--- src/rtl/didactic_uart_rx_fifo.sv ---
// didactic_uart_rx_fifo: 8N1 UART receiver (synchroniser, oversampling FSM) feeding a valid/ready byte FIFO
module didactic_uart_rx_fifo #(
  parameter int ClkDivider = 868,
  parameter int FifoDepth  = 16,
  parameter int SyncStages = 2
) (
  input  logic                           clk_in,
  input  logic                           reset,
  input  logic                           uart_rx,
  input  logic                           clear_i,
  output logic [7:0]                     data_o,
  output logic                           valid_o,
  input  logic                           ready_i,
  output logic                           frame_err_o,
  output logic                           overflow_o,
  output logic [$clog2(FifoDepth+1)-1:0] fill_o
);
  localparam int DW = $clog2(ClkDivider);
  localparam int AW = $clog2(FifoDepth);
  localparam int FW = $clog2(FifoDepth + 1);
  localparam logic [DW-1:0] BIT_LAST  = DW'(ClkDivider - 1);
  localparam logic [DW-1:0] HALF_LAST = DW'(ClkDivider / 2 - 1);
  localparam logic [FW-1:0] FULL      = FW'(FifoDepth);
  typedef enum logic [2:0] {IDLE, START, DATA, STOP, BRK} state_t;
  state_t state, state_n;
  logic [SyncStages-1:0] sync;
  logic [DW-1:0] div;
  logic [2:0] bit_cnt;
  logic [7:0] shift;
  logic [7:0] mem [FifoDepth];
  logic [AW-1:0] wr_ptr, rd_ptr;
  logic rxs, tick, push, err, pop, full, accept;
  assign rxs     = sync[SyncStages-1];
  assign tick    = div == (state == START ? HALF_LAST : BIT_LAST);
  assign push    = state == STOP && tick && rxs;
  assign err     = state == STOP && tick && !rxs;
  assign valid_o = fill_o != '0;
  assign full    = fill_o == FULL;
  assign pop     = valid_o && ready_i;
  assign accept  = push && (!full || pop);
  assign data_o  = mem[rd_ptr];
  always_comb begin
    state_n = state;
    case (state)
      IDLE:    state_n = rxs ? IDLE : START;
      START:   state_n = !tick ? START : rxs ? IDLE : DATA;
      DATA:    state_n = tick && bit_cnt == 3'd7 ? STOP : DATA;
      STOP:    state_n = !tick ? STOP : rxs ? IDLE : BRK;
      BRK:     state_n = rxs ? IDLE : BRK;
      default: state_n = IDLE;
    endcase
  end
  always_ff @(posedge clk_in) begin
    if (!reset) begin
      sync        <= '1;
      state       <= IDLE;
      div         <= '0;
      bit_cnt     <= '0;
      shift       <= '0;
      frame_err_o <= 1'b0;
    end else begin
      sync        <= {sync[SyncStages-2:0], uart_rx};
      state       <= state_n;
      div         <= (state == IDLE || state == BRK || tick) ? '0 : div + 1'b1;
      bit_cnt     <= state == DATA ? bit_cnt + 3'(tick) : '0;
      shift       <= state == DATA && tick ? {rxs, shift[7:1]} : shift;
      frame_err_o <= err;
    end
  end
  // clear_i wins over a same-cycle push; the receive FSM above is untouched by it
  always_ff @(posedge clk_in) begin
    if (!reset) begin
      mem        <= '{default: '0};
      wr_ptr     <= '0;
      rd_ptr     <= '0;
      fill_o     <= '0;
      overflow_o <= 1'b0;
    end else if (clear_i) begin
      wr_ptr     <= '0;
      rd_ptr     <= '0;
      fill_o     <= '0;
      overflow_o <= 1'b0;
    end else begin
      if (accept) begin
        mem[wr_ptr] <= shift;
        wr_ptr      <= wr_ptr + 1'b1;
      end
      if (pop) rd_ptr <= rd_ptr + 1'b1;
      fill_o <= fill_o + FW'(accept) - FW'(pop);
      if (push && full && !pop) overflow_o <= 1'b1;
    end
  end
endmodule
--- config.mk ---
export PLATFORM = ihp-sg13g2
export DESIGN_NAME = didactic_uart_rx_fifo
export DESIGN_NICKNAME = d
export VERILOG_FILES = /design/src/rtl/didactic_uart_rx_fifo.sv
export SDC_FILE = /design/constraint.sdc
export NUM_CORES = 1
export LEC_CHECK = 0
export ABC_AREA = 1
export ABC_CLOCK_PERIOD_IN_PS = 1800
export BUFFER_PORTS_ARGS = -buffer_cell sg13g2_buf_1
export CAP_MARGIN = 20
export CORE_MARGIN = 20
export CORE_UTILIZATION = 25
export CTS_CLUSTER_DIAMETER = 200
export DETAILED_ROUTE_END_ITERATION = 8
export PLACE_DENSITY = 0.36
export SLEW_MARGIN = 20
export SYNTH_ARGS = -nofsm -noshare
export SYNTH_HDL_FRONTEND = slang
export SYNTH_SLANG_ARGS = --single-unit
export TNS_END_PERCENT = 100
--- constraint.sdc ---
create_clock -name clk_in -period 1.8 [get_ports clk_in]
set_input_delay 0.54 -clock clk_in [delete_from_list [all_inputs] [get_ports clk_in]]
set_output_delay 0.54 -clock clk_in [all_outputs]
set_load 0.005 [all_outputs]
==> run metrics, run 1 <==
run status=finished with violations; failing checks=max-fanout violations, negative setup slack; Die Wd=289 µm; Layout area overhead=25.0%; IO Pins=21; period utilization=1.12; Seq cells post-synth=between 150 and 200; Routed WL=roughly 35000 µm; Fin. Hold Viols=0; Iteration-0 DRC Markers=between 150 and 200; vias in the first global route=7530; Die Ht=about 290 µm; CP max stage cell=nand3_1; Slew HR=0.863; Most used DFF post-synth=dfrbpq_1; first-pass GRT wire length=53400 µm; CP required=~1.3 ns; ANT cells=0; Max stage delay on crit path=approximately 0.25 ns; Root Driver=buf_8; Core Region=just over 0.06 mm²; CTS Buffer Depth=3; worst path cell trace=buf_8 > buf_16 > buf_16 > a21oi_1 > o21ai_1 > nand3_1 > nand3_1 > nand2_1 > buf_2; Setup crit start kind=register; multi-input logic area=0.00545 mm²; fill cell count=4139; Total Routing Usage GR=0.0569; remaining antenna violation count after routing=0; clock tree sinks=between 150 and 200; Critical Path End Type=primary output; sequential fraction of the synthesis area=0.534; grt total ovfl=0; Max Fclk=~500 MHz; CTS clk-pin slew, worst paths=0.03 ns; DR DRC count=0; Yosys warning total=1; antenna violations before repair=0; setup ws final=-0.209 ns; hold-critical path depth=1; hold_sp=sync[0]; hold slack=around 0.27 ns; via count=approximately 7.2k; post-DP HPWL=26900 µm; r2r worst-path depth=13; CTS tree=built; leakage power=2680 nW; register area=around 0.0083 mm²; drt first pass iters=4; vias per inst=roughly 5.4; arrival time of the worst setup path=~1.5 ns; RR Startpoint=state[2]; max-fanout violation count=1; worst min-delay path class=reg2reg; share of layout cells above drive strength 1=0.114; RSZ-0062 raised after global routing=true; starting density of the core=0.254; Site Rows=65; synthesized area=between 0.015 and 0.02 mm²; P per Cell Area=512 mW/mm²; synthesized instance count=~1k; RR Endpoint=mem[50]; Syn Area/Cell=approximately 15 µm²; Die Area=~0.084 mm²; largest net degree at the start of global routing=17; Clock Skew=about 0.013 ns; pins over their slew limit=0; WS Path Type=reg2out; Buf/Inv on CP=4; worst vdd ir=slightly below 0.008 V; cts hold-fix bufs=0; crit-path leading delay family=simple AND/OR/NAND/NOR gates; Slew @ Worst Pin=about 0.34 ns; nets=around 1.3k; final core occ=0.317; number of port buffers=20; max cap viols=0; gpl congestion=approximately 0.47; r2r setup slk=about 0.16 ns; sink of the worst hold path=sync[1]; # H-tree levels=5; routed len/inst=around 26 µm; Tapcells=0; largest fanout on the critical path=7; Num CTS Buffers=slightly below 50; Setup violations, final=8; later-pin clock latency in the skew report=between 0.3 and 0.4 ns; Synth cell types=24; post-layout min period=approximately 2 ns
## cell usage in the layout, fill, tap and decap left out, types with 4 or more instances in the layout
cell and n:
buf_16 20, buf_2 28, buf_1 106, xnor2_1 4, nor2_1 39, inv_1 178
buf_8 47, a21oi_1 195, nand2_1 45, buf_4 25, inv_2 4, nand2b_1 5
nand3_1 55, a221oi_1 5, a21oi_2 8, nor3_2 7, tiehi 169, nor3_1 22
o21ai_1 177, nor2b_1 4, a22oi_1 14, nand2_2 7, dfrbpq_1 167
## per-layer routing
layer | vias up | routed length, µm | track usage
Metal3 | 61 | 16700 | 0.0983
Metal4 | 0 | 606 | 0
Metal5 | - | 0 | 0
Metal2 | 3196 | 17900 | 0.132
Metal1 | 3983 | - | -
## cell type report
cell class	count	area share
sequential	169	0.428
timing repair buffer	177	0.0980
tie	169	0.0633
multi-input combinational	595	0.281
inverter	174	0.0495
clock buffer	49	0.0776
clock inverter	9	0.00253
## how the worst max path moves through the flow
stage | start | to | slack (ns) | cells after the start
6_report | rd_ptr[0] | data_o[3] | -0.21 | 9
5_1_grt | rd_ptr[0] | data_o[0] | -0.36 | 8
4_1_cts | rd_ptr[0] | data_o[0] | -0.28 | 9
3_5_place_dp | ready_i | mem[83] | -0.04 | 10
3_3_place_gp | ready_i | mem[82] | -0.06 | 10
2_1_floorplan | state[2] | mem[21] | 0.32 | 13
## worst reg2reg max path, stage by stage (launching register included)
cell	delay, ns
dfrbpq_1	0.22
nor3_2	0.15
nand2_2	0.07
nand2_2	0.04
nand2_2	0.06
nor3_2	0.11
nand2_2	0.10
nor3_2	0.16
buf_8	0.12
nand3_1	0.07
buf_4	0.11
buf_1	0.14
o21ai_1	0.12
a21oi_1	0.06
## sequential cells by signal, summed over array words and instances, names as in the netlist, 2 cells and up
signal,count
shift,8
bit_cnt,3
wr_ptr,4
fill_o,5
state,3
mem,128
rd_ptr,4
sync,2
div,10
## repair_timing
item	CTS	global route
setup buffers	10	5
setup endpoints to repair	44	83
resized for setup	55	18
pin swaps	23	20
## power breakdown
group | internal, mW | switching [mW] | total (mW)
Combinational | 0.360 | 0.468 | 0.828
Clock | 2.65 | 1.27 | 3.92
Sequential | 5.14 | 0.0258 | 5.16
## Yosys cell counts (all sizes together) (5+ instances only)
cell	number	area [µm²]
nor3	29	299
dfrbpq	169	8280
nor2b	5	45.4
inv	174	949
a221oi	5	72.6
a21oi	203	1840
nor2	42	305
nand2b	5	45.4
nand2	52	392
nand3	55	499
buf	89	896
o21ai	177	1610
a22oi	14	152
## stage by stage
stage	instances	setup TNS [ns]	power, mW	setup slack (ns)	area [µm²]
6_report	1342	-1.33	9.91	-0.209	19400
5_1_grt	1342	-2.42	10.3	-0.359	19400
4_1_cts	1338	-1.94	10.0	-0.285	19200
3_5_place_dp	1272	-0.747	5.94	-0.0388	17300
3_3_place_gp	1272	-0.954	5.95	-0.0572	17300
2_1_floorplan	1196	0	5.66	0.321	16700
## kinds of logic (layout without fill, tap and decap cells)
kind of cell	after synthesis	in the layout	share of synthesized area
AO/OA/AOI/OAI	399	399	0.237
other	1	169	0.000468
flip-flops	169	169	0.534
AND/OR/NAND/NOR	191	191	0.105
multiplexers	1	1	0.00117
XOR/XNOR	4	4	0.00375
buffers and inverters	263	409	0.119
No activity file was read; power rests on OpenSTA's default activity.
==> inputs of run 2 (changes only) <==
ABC_AREA = default   (was 1)
SKIP_CTS_REPAIR_TIMING = 1   (was default)
==> run metrics, run 2 <==
Max Fclk=521 MHz (was 498 MHz); # H-tree levels=5 (unchanged); CTS clk-pin slew, worst paths=0.03 ns (about the same); Reg with most FFs=mem (unchanged); Total Routing Usage GR=0.0493 (was 0.0569); Max stage delay on crit path=0.25 ns (about the same); number of port buffers=20 (unchanged); largest registers=mem x128, div x10, shift x8 (unchanged); ANT cells=0 (unchanged); Largest register FFs=128 (unchanged); CP most frequent cell=mux4_1; Metal3 routed WL=14900 µm (was 16700 µm); synthesized area=0.0161 mm² (was 0.0155 mm²); Post-Layout Cell Count=1011 (was 1342); CTS tree=built (unchanged); largest fanout on the critical path=8 (was 7); post-layout min period=1.92 ns (was 2.01 ns); most common cell after layout, fill and taps aside=tiehi (was a21oi_1); largest net degree at the start of global routing=17 (unchanged); count leader, synth=dfrbpq_1 (was a21oi_1); Synth cell types=30 (was 24); Worst setup startpoint=rd_ptr[0] (unchanged); Core Region=0.0633 mm² (was 0.0611 mm²); Syn Area/Cell=21.6 µm² (was 15.1 µm²); Setup crit start kind=register (unchanged); Iteration-0 DRC Markers=115 (was 187); setup_tns=-0.726 ns (was -1.33 ns); CTS Buffer Depth=3 (unchanged); hold_sp=sync[0] (unchanged); WS Path Type=reg2out (unchanged); Most used DFF post-synth=dfrbpq_1 (unchanged); Synth area leaders=dfrbpq_1 51%, mux2_1 16%, mux4_1 9.4% (was dfrbpq_1 53%, a21oi_1 12%, o21ai_1 10%); grt total ovfl=0 (unchanged); IO Pins=21 (unchanged); routed len/inst=31.0 µm (was 26.3 µm); post-DP HPWL=22100 µm (was 26900 µm); period utilization=1.07 (was 1.12); CP required=1.26 ns (about the same); most frequent cells in the layout=169 x tiehi, 167 x dfrbpq_1, 146 x and2_1 (was 195 x a21oi_1, 178 x inv_1, 177 x o21ai_1); clock tree sinks=169 (unchanged); Fin. Hold Viols=0 (unchanged); leading area contributor after synthesis=dfrbpq_1 (unchanged); area share of the largest cell type after synthesis=0.513 (was 0.534); synthesized instance count=748 (was 1028); Clock Skew=0.00627 ns (was 0.0131 ns); remaining antenna violation count after routing=0 (unchanged); Layout area overhead=20.1% (was 25.0%); Tapcells=0 (unchanged); Routed WL=31300 µm (was 35300 µm); Die Area=0.0865 mm² (was 0.0835 mm²); vias per inst=5.53 (was 5.39); leakage power=2850 nW (was 2680 nW); Die Wd=294 µm (was 289 µm); placed cells=953 (was 1272); RSZ-0062 raised after global routing=true (unchanged); starting density of the core=0.255 (was 0.254); arrival time of the worst setup path=1.38 ns (was 1.47 ns); worst vdd ir=0.00761 V (was 0.00785 V); gpl congestion=0.456 (was 0.474); sequential fraction of the synthesis area=0.513 (was 0.534); Critical Path End Type=primary output (unchanged); WL Metal2=16400 µm (was 17900 µm); later-pin clock latency in the skew report=0.38 ns (about the same); antenna violations before repair=0 (unchanged); DR DRC count=0 (unchanged); Synth top cells by count=169 x dfrbpq_1, 146 x and2_1, 144 x mux2_1 (was 203 x a21oi_1, 177 x o21ai_1, 173 x inv_1); pins over their slew limit=0 (unchanged); worst min-delay path class=reg2reg (unchanged); wire length on Metal4=69 µm (was 606 µm); Slew HR=0.878 (was 0.863); run status=finished with violations (unchanged); setup ws final=-0.121 ns (was -0.209 ns); Num CTS Buffers=49 (unchanged); max-fanout violation count=1 (unchanged); Slew @ Worst Pin=0.305 ns (was 0.343 ns); via count=5589 (was 7240); P per Cell Area=472 mW/mm² (was 512 mW/mm²); CP max stage cell=mux4_1 (was nand3_1); Seq cells post-synth=169 (unchanged); failing checks=max-fanout violations, negative setup slack (unchanged); RR Startpoint=state[0] (was state[2]); nets=1009 (was 1340); drt first pass iters=4 (unchanged); Die Ht=294 µm (was 289 µm); share of layout cells above drive strength 1=0.104 (was 0.114); Setup violations, final=8 (unchanged); worst path cell trace=buf_8 > buf_16 > mux4_1 > mux4_1 > buf_1 (was buf_8 > buf_16 > buf_16 > a21oi_1 > o21ai_1 > nand3_1 > nand3_1 > nand2_1 > buf_2); vias in the first global route=6337 (was 7530); Yosys warning total=1 (unchanged); first-pass GRT wire length=47300 µm (was 53400 µm); Site Rows=66 (was 65); max cap viols=0 (unchanged); Root Driver=buf_8 (unchanged)
==> run 2: layout make-up <==
cell class	count	area (µm²)
clock buffers	49	1500
inverters	5	27.2
repair buffers	118	1250
tie cells	169	1230
multi-input cells	492	7060
fillers	4121	44000
flip-flops and latches	169	8280
clock inverters	9	49.0
==> run 2: cells by family (layout without fill, tap and decap cells) <==
family          Yosys count  count (layout)  share of synthesized area
simple gates            275             275                      0.155
xor+xnor                 20              20                     0.0180
compound gates           13              13                    0.00775
other cells               1             169                   0.000449
mux                     184             184                      0.256
flops                   169             169                      0.513
buf+inv                  86             181                     0.0500
==> run 2: layer usage <==
layer | share of wire | vias to the layer above | track usage
Metal1 | - | 3110 | -
Metal3 | 0.47 | 8 | 0.0877
Metal5 | 0 | - | 0
Metal4 | 0.0022 | 0 | 0
Metal2 | 0.52 | 2471 | 0.112
==> run 2: per-stage QoR <==
| stage | worst slack [ns] | utilization | total power, mW | hold WS [ns] | instance area, µm² |
|---|---|---|---|---|---|
| global route | -0.246 | 0.306 | 9.43 | 0.283 | 19400 |
| detailed placement | 0.0369 | 0.280 | 5.24 | 0.262 | 17800 |
| global placement | 0.0471 | 0.280 | 5.24 | 0.259 | 17800 |
| CTS | -0.267 | 0.305 | 9.24 | 0.269 | 19300 |
| finish | -0.121 | 0.306 | 9.15 | 0.268 | 19400 |
| floorplan | 0.0567 | - | 5.20 | 0.253 | 17400 |
==> run 2: path summary, 6_finish.rpt <==
path / to / slack, ns / cells past startpoint
min: sync[1] / 0.27 / 1
min reg2reg: sync[1] / 0.27 / 1
max: data_o[5] / -0.12 / 5
max reg2reg: mem[0] / 0.18 / 9
==> run 2: power breakdown <==
group / switching [mW] / total, mW / internal, mW
registers: 0.00264 / 5.09 / 5.08
logic: 0.0852 / 0.112 / 0.0262
clock network: 1.29 / 3.95 / 2.65
total: 1.38 / 9.15 / 7.76
==> run 2: worst max-delay path: cells and delay by family, from the launching register on <==
family / cells / cell delay [ns]
buf+inv: 3 / 0.32
flops: 1 / 0.20
mux: 2 / 0.48
